$ cat src/rtl/ccc_lock_reset_seq.sv
// Staged reset sequencer for a CCC PLL: filters the synchronized lock, then
// releases NUM_STAGES active-low resets in order, with lock-timeout fault handling.
module ccc_lock_reset_seq #(
    parameter int unsigned LOCK_FILTER = 16,
    parameter int unsigned STAGE_DELAY = 64,
    parameter int unsigned NUM_STAGES  = 3,
    parameter int unsigned TIMEOUT     = 65535
) (
    input  logic                  PCLK,
    input  logic                  PRESERN,
    input  logic                  LOCK_IN,
    input  logic                  BYPASS_LOCK,
    input  logic                  SW_RST_REQ,
    output logic [NUM_STAGES-1:0] RST_N_OUT,
    output logic                  READY,
    output logic                  LOCK_FAULT,
    output logic [2:0]            STATE,
    output logic [7:0]            LOSS_CNT
);

    typedef enum logic [2:0] {
        S_WAIT_LOCK = 3'd0,
        S_FILTER    = 3'd1,
        S_RELEASE   = 3'd2,
        S_RUN       = 3'd3,
        S_FAULT     = 3'd4
    } state_e;

    localparam logic [15:0] FILTER_LAST  = 16'(LOCK_FILTER - 1);
    localparam logic [15:0] DELAY_LAST   = 16'(STAGE_DELAY - 1);
    localparam logic [15:0] TIMEOUT_LAST = 16'(TIMEOUT - 1);
    localparam logic [2:0]  STAGE_LAST   = 3'(NUM_STAGES - 1);

    logic                  sync1_q, sync2_q;
    logic                  eff_lock;

    state_e                state_q, state_d;
    logic [15:0]           cnt_q, cnt_d;
    logic [2:0]            stage_q, stage_d;
    logic [NUM_STAGES-1:0] rst_n_q, rst_n_d;
    logic                  ready_q, ready_d;
    logic                  fault_q, fault_d;
    logic [7:0]            loss_q, loss_d;
    logic                  restart;

    // NOTE: sequential state is written with non-blocking assignments so every
    // flop samples pre-edge values regardless of statement order.
    always_ff @(posedge PCLK or negedge PRESERN) begin
        if (!PRESERN) begin
            sync1_q <= 1'b0;
            sync2_q <= 1'b0;
        end else begin
            sync1_q <= LOCK_IN;
            sync2_q <= sync1_q;
        end
    end

    assign eff_lock = sync2_q | BYPASS_LOCK;

    // NOTE: every variable gets a default at the top of the block, so no path
    // through the case can leave one unassigned and infer a latch.
    always_comb begin
        state_d = state_q;
        cnt_d   = cnt_q;
        stage_d = stage_q;
        rst_n_d = rst_n_q;
        ready_d = ready_q;
        fault_d = fault_q;
        loss_d  = loss_q;
        restart = 1'b0;

        case (state_q)
            S_WAIT_LOCK: begin
                if (SW_RST_REQ) begin
                    cnt_d = '0;
                end else if (eff_lock) begin
                    state_d = S_FILTER;
                    cnt_d   = '0;
                end else if (cnt_q == TIMEOUT_LAST) begin
                    state_d = S_FAULT;
                    fault_d = 1'b1;
                    cnt_d   = '0;
                end else begin
                    cnt_d = cnt_q + 16'd1;
                end
            end

            S_FILTER: begin
                if (!eff_lock || SW_RST_REQ) begin
                    restart = 1'b1;
                end else if (cnt_q == FILTER_LAST) begin
                    state_d = S_RELEASE;
                    cnt_d   = '0;
                    stage_d = '0;
                end else begin
                    cnt_d = cnt_q + 16'd1;
                end
            end

            S_RELEASE: begin
                if (!eff_lock || SW_RST_REQ) begin
                    restart = 1'b1;
                end else if (cnt_q == DELAY_LAST) begin
                    cnt_d   = '0;
                    stage_d = stage_q + 3'd1;
                    for (int i = 0; i < NUM_STAGES; i++) begin
                        if (stage_q == 3'(i)) rst_n_d[i] = 1'b1;
                    end
                    if (stage_q == STAGE_LAST) begin
                        state_d = S_RUN;
                        ready_d = 1'b1;
                        stage_d = '0;
                    end
                end else begin
                    cnt_d = cnt_q + 16'd1;
                end
            end

            S_RUN: begin
                // A lock loss coinciding with a software request counts as a loss.
                if (!eff_lock) begin
                    restart = 1'b1;
                    if (loss_q != 8'hFF) loss_d = loss_q + 8'd1;
                end else if (SW_RST_REQ) begin
                    restart = 1'b1;
                end
            end

            S_FAULT: begin
                rst_n_d = '0;
                ready_d = 1'b0;
                if (SW_RST_REQ) begin
                    state_d = S_WAIT_LOCK;
                    fault_d = 1'b0;
                    cnt_d   = '0;
                end
            end

            default: restart = 1'b1;
        endcase

        if (restart) begin
            state_d = S_WAIT_LOCK;
            cnt_d   = '0;
            stage_d = '0;
            rst_n_d = '0;
            ready_d = 1'b0;
        end
    end

    always_ff @(posedge PCLK or negedge PRESERN) begin
        if (!PRESERN) begin
            state_q <= S_WAIT_LOCK;
            cnt_q   <= '0;
            stage_q <= '0;
            rst_n_q <= '0;
            ready_q <= 1'b0;
            fault_q <= 1'b0;
            loss_q  <= '0;
        end else begin
            state_q <= state_d;
            cnt_q   <= cnt_d;
            stage_q <= stage_d;
            rst_n_q <= rst_n_d;
            ready_q <= ready_d;
            fault_q <= fault_d;
            loss_q  <= loss_d;
        end
    end

    assign RST_N_OUT  = rst_n_q;
    assign READY      = ready_q;
    assign LOCK_FAULT = fault_q;
    assign STATE      = state_q;
    assign LOSS_CNT   = loss_q;

endmodule

$ cat config.mk
export PLATFORM = asap7
export DESIGN_NAME = ccc_lock_reset_seq
export DESIGN_NICKNAME = d
export VERILOG_FILES = /design/src/rtl/ccc_lock_reset_seq.sv
export SDC_FILE = /design/constraint.sdc
export NUM_CORES = 1
export LEC_CHECK = 0
export ABC_AREA = 1
export BUFFER_PORTS_ARGS = -buffer_cell BUFx2_ASAP7_75t_R
export CORE_AREA = 2 2 14.3 8.4
export CORNER = BC
export DETAILED_ROUTE_END_ITERATION = 10
export DIE_AREA = 0 0 16.3 10.4
export GPL_TIMING_DRIVEN = 0
export PLACE_DENSITY = 0.72
export SLEW_MARGIN = 40
export SYNTH_ARGS = -nofsm -noshare
export SYNTH_HDL_FRONTEND = slang
export SYNTH_SLANG_ARGS = --single-unit
export TNS_END_PERCENT = 20
$ cat constraint.sdc
# times in ps, capacitances in fF
create_clock -name PCLK -period 530 [get_ports PCLK]
set_input_delay 26.5 -clock PCLK [delete_from_list [all_inputs] [get_ports PCLK]]
set_output_delay 26.5 -clock PCLK [all_outputs]
set_load 2 [all_outputs]
# --- Yosys cells after proc, flatten, opt, wreduce, memory -nomap -nowiden ---
# Cells that the tools add are included.
totals:
  ff_bits: 37
  in_bits: 5
  out_inout_bits: 16
  wordCells: 106
op_classes:
  addsub: 3
  eq_ne: 24
  n_mux: 48
  bitwise_logic: 2
  n_reduce_logical: 18
ops:
  columns: ["cell", "n"]
  rows:
  - ["2-to-1 mux 16 bit", 9]
  - ["case mux 16 bit (4 select lines)", 1]
  - ["2-to-1 mux 3 bit", 19]
  - ["inequality test 3 bit, second input constant", 9]
  - ["adder 16 x 1 -> 16 bit, second input constant", 1]
  - ["equality test 16 bit, second input constant", 1]
  - ["equality test 16 x 4 -> 1 bit, second input constant", 1]
  - ["equality test 16 x 6 -> 1 bit, second input constant", 1]
  - ["AND reduction 4 bit", 4]
  - ["2-to-1 mux 1 bit", 13]
  - ["case mux 3 bit (2 select lines)", 2]
  - ["case mux 3 bit (4 select lines)", 1]
  - ["AND reduction 5 bit", 2]
  - ["equality test 3 x 2 -> 1 bit, second input constant", 3]
  - ["AND reduction 9 bit", 1]
  - ["adder 8 x 1 -> 8 bit, second input constant", 1]
  - ["inequality test 2 bit, second input constant", 4]
  - ["inequality test 8 bit, second input constant", 1]
  - ["equality test 3 x 1 -> 1 bit, second input constant", 2]
  - ["zero test 3 bit", 2]
  - ["nonzero test 3 bit", 2]
  - ["nonzero test 5 bit", 1]
  - ["inequality test 4 bit, second input constant", 1]
  - ["case mux 1 bit (2 select lines)", 2]
  - ["other kinds (10)", 11]

# --- Logic depth before layout (Yosys ltp) ---
# Gate-level depths: netlist of the first run.
logic_depth:
  word_depth: 7
  mapped_depth: 11
  depth_no_buf: 10

# --- Worst setup path after synthesis of the first run ---
# Ideal clock, no wire load.
synth_timing:
  path_kind: "register -> register"
  from: "reg state_q[0] (netlist: STATE[0])"
  to: "reg cnt_q[12]"
  setup_time_ps: 15.0
  arrival_time_ps: 198.4
  setup_slack_ps: 316.6
  path_stages_with_launch: 9
  path_buffers: 0
  synth_period_minus_slack_ps: 213.4
  cell_sequence: "DFFASRHQNx1 -> NAND2x2 -> NOR2x1 -> NAND2x2 -> NAND2x2 -> NOR2x2 -> NAND2x1 -> XNOR2x2 -> AOI21x1"
synth_via:
  elab_chain_cells: 5
synth_lines:
  columns: ["element", "line", "text"]
  rows:
  - ["from (decl)", "37", "state_e state_q, state_d;"]
  - ["from (signal assigned)", "161", "state_q <= state_d;"]
  - ["equality test 3 bit (tied with other cells)", "72", "case (state_q)"]
  - ["OR reduction 2 bit (no line)", null, null]
  - ["case mux 1 bit (3 select lines)", "72", null]
  - ["inequality test 3 bit (no line) or nonzero test 5 bit (tied branches)", null, null]
  - ["AND reduction 4 bit (no line)", null, null]
  - ["to (signal assigned)", "162", "cnt_q <= cnt_d;"]
  - ["to (decl)", "38", "logic [15:0] cnt_q, cnt_d;"]
# Several ways; a longest one is shown, not always the timed one.
# A chain may end at the register's enable or synchronous reset.

# --- Worst setup path after layout of the first run ---
layout_timing:
  from: "reg state_q[0] (netlist: STATE[0])"
  to: "reg cnt_q[11]"
# The elaborated chain is that of the path after synthesis.

==> impl_metrics.yaml, run 1 <==
logic_synthesis:
  synthSimpleGateAreaFrac_pct: 34.49
  synth_top_area_share_pct: 35.59
  synthXorXnorAreaFrac_pct: 6.730
  synthCells: 286
  synth_fa_ha_area_share_pct: 0
  async_reset_ff_share_pct: 100.0
  yosys_warnings: 1
  synth_comb_area_leader: "simple AND/OR/NAND/NOR gates"
  netlist_top_cells_area: "DFFASRHQNx1, NAND2x1, NOR2x1"
  synth_largest_area_cell: "DFFASRHQNx1"
  seq_area_frac_synth_pct: 35.59
  synth.most_common_cell: "INVx1"
  ys.flop_type: "DFFASRHQNx1"
  yosys_register_bits: 36
  synth-compound-area-share_pct: 14.71
  ys_types: 28
  synth.top_cells.by_count: "INVx1, NAND2x1, DFFASRHQNx1"
  synth_area_per_cell_um2: 0.1341
  synthesis.area_um2: 38.35
routing:
  drc: 0
  drt_iter0_drc: 49
  antenna_left: 0
  routedWlPerCell_um: 1.647
  via_count: 2465
  finalWirelength_um: 654
  drt_pass1_iterations: 3
  avgViaCountPerCell: 6.209
cells_and_area:
  areaGrowthSynthToFinish_pct: 13.99
  instances_no_fill: 397
  utilization_pct: 57.68
  num_antenna_cells: 0
  stdcell_area_um2: 43.71
  nets: 355
  final_layout_size_suffix_gt1_share_pct: 24.22
  fill_cells: 400
  multi_input_area_um2: 21.45
  regArea_um2: 13.65
placement:
  portBuffers: 20
  dp.cells: 387
  hpwl_um: 534
  place_area_um2: 42.68
  gp_congestion: 0.5544
worst_setup_path:
  worst_path_dominant_cell_family: "simple AND/OR/NAND/NOR gates"
  worstPathRequired_ps: 558
  cp-start-kind: "flip-flop"
  max_stage_delay_ps: 66
  critical_path_buf_inv_count: 2
  cp_cell_sequence: "NAND2x2 -> NOR2x1 -> NAND2x2 -> NAND2x2 -> INVx5 -> BUFx12f -> NAND2x2 -> OAI21x1 -> NAND2x1 -> AOI21x1"
  path_class: "reg -> reg"
  crit_top_cell: "NAND2x2"
  arrival_ps: 262
  cp_slowest_cell: "DFFASRHQNx1"
  critical_path_peak_fanout: 10
  cp-end-kind: "flip-flop"
pwr:
  switching_share_pct: 46.90
  p_comb_share_pct: 50.2
  p_per_area_mw_per_mm2: 8325
  p_clk_share_pct: 20.3
  intPower_mw: 0.1932
  total_leakage_power_nw: 22.72
  seq_power_share_pct: 29.5
  switching_power_mw: 0.1707
  vdd_drop_max_uv: 2462
clock_network:
  cts_setup_buffers: 0
  clk_path_buf_depth: 2
  path_clk_slew_ps: 17
  insertion_delay_ps: 42
  cts_tree: "built"
  cts_hold_buffers: 2
  root_buffer: "BUFx4"
  cts_sinks: 36
  cts-htree-levels: 2
  cts_resized: 0
  numCtsBuffers: 5
die:
  placementRows: 23
  dieArea_um2: 169.5
  core_um2: 75.79
  die_y_um: 10.40
  start_util_pct: 50.60
  io_pins: 21
  chipWidth_um: 16.30
timing:
  min_period_ps: 234.4
  skew_ps: 3.076
  fmaxAchievable_ghz: 4.266
  hold_viol_final: 0
  fin_crit_sh_pct: 44.22
  hold_slack_ps: 1.188
  setup-tns-final_ps: 0
  setup_viol: 0
  worstMarginPinSlew_ps: 125.7
  slew-limit-headroom_pct: 60.72
  rsz0062_at_grt: "false"
  finalMaxSlewViolations: 0
global_routing:
  grt_max_degree: 37
  grt_overflow: 0
  grt_pass1_wl_um: 1086
  grt_usage_pct: 4.976
  grt_pass1_vias: 2214
worst_hold_path:
  hold_class: "in -> async"
run:
  cap_violations: 0
run_status:
  status: "complete, no violations"
-- cells in the final DEF (no fill, tap or decap), types with 2 or more instances in the layout --
cell / instances
BUFx4: 5
AND4x1: 4
AOI21x1: 18
INVx1: 45
NOR3x1: 4
NOR2x2: 7
NAND2x1: 40
AO21x1: 9
AND3x1: 4
INVx2: 4
AND3x2: 2
OAI21x1: 21
OR4x1: 2
OA21x2: 3
AND2x2: 8
INVx5: 2
NOR2x1: 31
BUFx3: 2
TIEHIx1: 36
BUFx2: 26
XOR2x2: 12
DFFASRHQNx1: 36
NAND2x2: 6
NAND3x1: 15
XNOR2x2: 3
-- metrics by stage --
| step | worst slack [ps] | power (mW) |
|---|---|---|
| 2_1_floorplan | 316.6 | 0.2625 |
| 3_3_place_gp | 301.6 | 0.2920 |
| 3_5_place_dp | 301.2 | 0.2933 |
| 4_1_cts | 297.1 | 0.3674 |
| 5_1_grt | 287.4 | 0.3796 |
| 6_report | 295.6 | 0.3639 |
-- cells by family (layout without fill, tap and decap cells) --
| kind of cell | Yosys count | in the layout |
|---|---|---|
| AO/OA/AOI/OAI | 51 | 51 |
| XOR/XNOR | 16 | 16 |
| buffers and inverters | 58 | 88 |
| flip-flops | 36 | 36 |
| other | 1 | 36 |
| AND/OR/NAND/NOR | 124 | 124 |
-- area by class of cell --
class	instances	share of cell area (%)
Multi-Input combinational cell	191	49.07
Sequential cell	36	31.22
Inverter	51	5.504
Timing Repair Buffer	22	3.669
Tie cell	36	3.602
Tap cell	46	3.069
Clock buffer	7	1.868
Buffer	7	1.835
Clock inverter	1	0.1668
-- power by group through the flow --
stage	combinational, mW	sequential [mW]	clock (mW)
2_1_floorplan	0.155	0.108	0
3_3_place_gp	0.183	0.109	0
3_5_place_dp	0.184	0.110	0
4_1_cts	0.184	0.107	0.0755
5_1_grt	0.192	0.108	0.0795
6_report	0.183	0.107	0.0739
-- worst register-to-register path, stage by stage, from the launching register on --
cell and delay [ps]:
DFFASRHQNx1 66, NAND2x2 23, NOR2x1 18, NAND2x2 21, NAND2x2 25, INVx5 14, BUFx12f 17, NAND2x2 10
OAI21x1 10, NAND2x1 8, AOI21x1 9
-- worst paths after layout --
check                      startpoint   endpoint  slack, ps  cells past startpoint
setup / recovery             STATE[0]  cnt_q[11]        296                     10
hold / removal                PRESERN  cnt_q[15]          1                      1
setup reg to reg             STATE[0]  cnt_q[11]        296                     10
hold reg to reg               sync1_q    sync2_q         32                      1
max in group asynchronous     PRESERN   STATE[0]        500                      1
min in group PCLK             LOCK_IN    sync1_q          5                      3
-- layer usage --
| metal | routed length, um | GRT usage (%) |
|---|---|---|
| M6 | 0 | 0 |
| M2 | 328 | 13.80 |
| M4 | 59 | 1.989 |
| M5 | 12 | 1.011 |
| M3 | 254 | 7.702 |
| M7 | 0 | 0 |
-- sequential cells by signal, summed over array words and instances, names as in the netlist --
| signal | flops |
|---|---|
| stage_q | 3 |
| LOCK_FAULT | 1 |
| sync2_q | 1 |
| RST_N_OUT | 3 |
| cnt_q | 16 |
| LOSS_CNT | 8 |
| STATE | 3 |
| sync1_q | 1 |
Note: power is estimated with default switching activity, not from simulation.
==> run 2: changes to the inputs <==
Clock period 530 ps to 230 ps, I/O delays scaled along.
==> run 2 against run 1 <==
The run now ends with negative hold slack unresolved. Register-to-register slack got worse by 290 ps. Count of clock-buffer cells in the layout stayed put. Die area did not move. Routed wire length is 1.1% higher. Maximum frequency up 4.1%. Combinational power up 150%. Via count up 1.5%. Clock skew fell by 0.37 ps. Total power is 140% higher. Sequential cell count stayed put. Core utilization up 1.3 points.
==> impl_metrics.yaml, run 2 (synthesized netlist as in run 1, its figures left out) <==
routing:
  routedWlPerCell_um: 1.620
  drt_iter0_drc: 45
  via_count: 2502
  avgViaCountPerCell: 6.132
  drc: 0
  finalWirelength_um: 661
  antenna_left: 0
  drt_pass1_iterations: 3
cells_and_area:
  num_antenna_cells: 0
  nets: 366
  regMostFlops: "cnt_q"
  largest_reg_flops: 16
  layout_common_cells: "INVx1, NAND2x1, DFFASRHQNx1, TIEHIx1, NOR2x1"
  areaGrowthSynthToFinish_pct: 16.58
  fill_cells: 401
  mostFrequentLayoutCell: "INVx1"
  final_layout_size_suffix_gt1_share_pct: 26.52
die:
  dieArea_um2: 169.5
  io_pins: 21
  chipWidth_um: 16.30
  core_um2: 75.79
  start_util_pct: 50.60
  placementRows: 23
  die_y_um: 10.40
clock_network:
  cts_resized: 0
  clk_path_buf_depth: 2
  insertion_delay_ps: 42
  numCtsBuffers: 5
  root_buffer: "BUFx4"
  cts_sinks: 36
  path_clk_slew_ps: 17
  cts-htree-levels: 2
  cts_tree: "built"
pwr:
  total_leakage_power_nw: 24.03
  p_total_mw: 0.8665
  vdd_drop_max_uv: 5814
  p_per_area_mw_per_mm2: 19380
timing:
  worstMarginPinSlew_ps: 125.5
  setup_viol: 0
  finalMaxSlewViolations: 0
  fin_crit_sh_pct: 97.85
  rsz0062_at_grt: "true"
  hold_viol_final: 7
  min_period_ps: 225.1
  fmaxAchievable_ghz: 4.443
  setup-tns-final_ps: 0
  hold_slack_ps: -3.017
  slew-limit-headroom_pct: 60.79
  skew_ps: 2.702
worst_setup_path:
  worstPathRequired_ps: 258
  crit_top_cell: "NAND2x2"
  reg2reg_to: "cnt_q[12]"
  cp-start-kind: "flip-flop"
  arrival_ps: 253
  timing.reg2reg.setup_slack_ps: 5
  max_stage_delay_ps: 59
  path_class: "reg -> reg"
  cp-end-kind: "flip-flop"
  r2r-start: "STATE[2]"
  cp_cell_sequence: "INVx2 -> NOR3x1 -> NAND2x2 -> NAND2x2 -> NOR2x2 -> NAND2x1 -> XNOR2x2 -> AOI21x1"
  worst_r2r_path_depth: 8
  critical_path_peak_fanout: 9
  cp_slowest_cell: "DFFASRHQNx1"
  crit_path_end: "cnt_q[12]"
  startpoint: "STATE[2]"
placement:
  gp_congestion: 0.5544
  portBuffers: 20
  hpwl_um: 534
run:
  cap_violations: 0
global_routing:
  grt_overflow: 0
  grt_pass1_vias: 2236
  grt_usage_pct: 5.013
  grt_max_degree: 37
  grt_pass1_wl_um: 1094
run_status:
  violations: "negative hold slack"
  status: "finished, violations left"
worst_hold_path:
  hold_class: "in -> async"
-- run 2: changes by cell type in the layout (fill, tap and decap cells not counted), sizes merged --
cell	previous run	this run
BUF	36	47
-- run 2: what timing repair did --
item	4_1_cts	5_1_grt
setup buffers	1	8
hold buffers	4	0
endpoints found under the setup margin	2	10
pin swaps	0	2
hold endpoints to repair	37	0
-- run 2: per-layer routing --
layer / global-route usage [%] / wire length, um / up-vias
M3: 7.863 / 260 / 123
M5: 0.9627 / 11 / 0
M4: 2.012 / 63 / 20
M6: 0 / 0 / 0
M2: 13.82 / 325 / 1360
M1: - / - / 999
M7: 0 / 0 / -
-- run 2: metrics by stage --
step | setup slack (ps) | cells | area [um^2] | util (%)
final | 4.949 | 408 | 44.70 | 58.98
after global routing | -3.932 | 408 | 44.70 | 58.98
after CTS | 3.531 | 400 | 44.00 | 58.06
after detailed placement | 1.157 | 387 | 42.68 | 56.31
after global placement | 1.634 | 387 | 42.68 | 56.31
after floorplan | 16.60 | 321 | 39.88 | -
-- run 2: cell type report --
cell class / instances / area [um^2] / area share (%)
plain buffers: 7 / 0.8019 / 1.794
clock buffers: 7 / 0.8165 / 1.826
clock inverters: 1 / 0.07290 / 0.1631
inverters: 51 / 2.406 / 5.382
multi-input cells: 191 / 21.45 / 47.98
flip-flops and latches: 36 / 13.65 / 30.53
well taps: 46 / 1.341 / 3.001
tie cells: 36 / 1.575 / 3.523
repair buffers: 33 / 2.595 / 5.806
-- run 2: where the power goes --
group	switching, mW	total, mW	internal [mW]
clock	0.0818	0.171	0.0890
combinational	0.286	0.457	0.171
sequential	0.0326	0.239	0.207
-- run 2: worst min path at each step --
stage	endpoint	start	slack, ps
final	cnt_q[15]	PRESERN	-3
after global routing	sync1_q	LOCK_IN	0.4
after CTS	sync1_q	LOCK_IN	0.7
after detailed placement	sync1_q	LOCK_IN	13
after global placement	sync1_q	LOCK_IN	13
after floorplan	LOCK_FAULT	PRESERN	-5
-- run 2: critical path: cells and delay by family, from the launching register on --
kind	cells	cell delay, ps
simple gates	5	98
flops	1	59
xor+xnor	1	27
buf+inv	1	15
compound gates	1	8
==> run 3: changes to the inputs <==
Settings changed: CORE_AREA 2 2 14.3 8.4 to 1 1 13.3 7.4, DIE_AREA 0 0 16.3 10.4 to 0 0 14.3 8.4.
==> run 3 against run 2 <==
The flow now finishes without violations. Sequential share of layout area rose by 0.23 points. Combinational power barely moved. Non-clock buffer count fell by 3. Setup slack got worse by 0.53 ps. Register-to-register slack barely moved. Critical path type unchanged.
==> impl_metrics.yaml, run 3 (synthesized netlist as in run 1, its figures left out) <==
die:
  chipWidth_um: 14.30
  placementRows: 23
  dieArea_um2: 120.1
  start_util_pct: 50.37
  io_pins: 21
  core_um2: 76.12
  die_y_um: 8.400
cells_and_area:
  areaGrowthSynthToFinish_pct: 15.70
  nets: 363
  regArea_um2: 13.65
  regMostFlops: "cnt_q"
  largest_reg_flops: 16
  layout_common_cells: "INVx1, NAND2x1, DFFASRHQNx1, TIEHIx1, NOR2x1"
  mostFrequentLayoutCell: "INVx1"
  fill_cells: 414
  num_antenna_cells: 0
  multi_input_area_um2: 21.45
  final_layout_size_suffix_gt1_share_pct: 25.70
timing:
  min_period_ps: 225.6
  hold_slack_ps: 0.2903
  setup_viol: 0
  worstMarginPinSlew_ps: 122.9
  fmaxAchievable_ghz: 4.433
  slew-limit-headroom_pct: 61.59
  hold_viol_final: 0
  rsz0062_at_grt: "true"
  finalMaxSlewViolations: 0
  skew_ps: 3.006
  fin_crit_sh_pct: 98.08
worst_hold_path:
  hold_class: "in -> async"
worst_setup_path:
  crit_top_cell: "NAND2x2"
  reg2reg_to: "cnt_q[12]"
  arrival_ps: 254
  cp-start-kind: "flip-flop"
  max_stage_delay_ps: 59
  worst_r2r_path_depth: 8
  path_class: "reg -> reg"
  critical_path_peak_fanout: 9
  worst_path_dominant_cell_family: "simple AND/OR/NAND/NOR gates"
  cp-end-kind: "flip-flop"
  r2r-start: "STATE[2]"
  startpoint: "STATE[2]"
  crit_path_end: "cnt_q[12]"
  crit_cells: 8
  timing.reg2reg.setup_slack_ps: 4
  critical_path_buf_inv_count: 1
  cp_slowest_cell: "DFFASRHQNx1"
  worstPathRequired_ps: 258
  cp_cell_sequence: "INVx2 -> NOR3x1 -> NAND2x2 -> NAND2x2 -> NOR2x2 -> NAND2x1 -> XNOR2x2 -> AOI21x1"
clock_network:
  insertion_delay_ps: 42
  cts-htree-levels: 2
  cts_sinks: 36
  clk_path_buf_depth: 2
  path_clk_slew_ps: 17
  root_buffer: "BUFx4"
  numCtsBuffers: 5
  cts_tree: "built"
global_routing:
  grt_overflow: 0
  grt_pass1_vias: 2224
  grt_pass1_wl_um: 1062
  grt_usage_pct: 7.125
  grt_max_degree: 37
placement:
  hpwl_um: 514.8
  gp_congestion: 0.5355
  portBuffers: 20
pwr:
  p_per_area_mw_per_mm2: 19360
  total_leakage_power_nw: 23.52
  p_total_mw: 0.8588
  vdd_drop_max_uv: 5405
routing:
  finalWirelength_um: 655
  routed-wl-m3_um: 258
  routedWlPerCell_um: 1.621
  via_count: 2575
  drc: 0
  drt_iter0_drc: 32
  avgViaCountPerCell: 6.374
  drt-m2-wl_um: 318
  antenna_left: 0
  m4RoutedLength_um: 61
  drt_pass1_iterations: 2
run_status:
  status: "complete, no violations"
run:
  cap_violations: 0
## run 3: cell count changes in the layout (fill, tap and decap cells not counted), sizes merged
cell	delta
BUF	-3
INV	-1
## run 3: power breakdown
group	switching [mW]	leakage (nW)	internal, mW
Sequential	0.0329	3.81	0.207
Combinational	0.286	19.1	0.170
Clock	0.0768	0.652	0.0868
## run 3: how the worst min path moves through the flow
stage | to | from | cells after the start | slack (ps)
after global placement | sync1_q | LOCK_IN | 1 | 13
after floorplan | LOCK_FAULT | PRESERN | 0 | -5
after detailed placement | sync1_q | LOCK_IN | 1 | 13
after CTS | sync1_q | LOCK_IN | 4 | 1
after global routing | sync1_q | LOCK_IN | 4 | 1
final | cnt_q[9] | PRESERN | 2 | 0.3
## run 3: layout make-up
class,count,share of cell area (%)
well taps,46,3.023
repair buffers,30,5.258
clock buffers,7,1.840
multi-input cells,191,48.34
tie cells,36,3.549
flip-flops and latches,36,30.76
plain buffers,7,1.807
inverters,51,5.422
## run 3: repair_timing
item,CTS,global route
setup buffers,2,4
setup endpoints to repair,2,10
endpoints found under the hold margin,37,0
pin swaps,0,3
gates resized for setup,0,0
hold buffers,4,0
## run 3: metrics by stage
stage	TNS (ps)	utilization [%]	cell area, um^2	setup slack (ps)	std cells
finish	0	58.28	44.37	4.422	404
global route	-0.6367	58.28	44.37	-0.4808	404
CTS	0	57.75	43.96	2.062	400
detailed placement	-0.03896	56.06	42.68	-0.03896	387
global placement	0	56.06	42.68	1.451	387
floorplan	0	-	39.88	16.60	321
## run 3: layer usage
layer	part of all wire, %	track usage (%)	up-vias
M5	2.6	1.836	0
M1	-	-	992
M4	9.3	2.328	21
M3	39	11.34	118
M7	0	0	-
M6	0	0	0
M2	49	19.47	1444
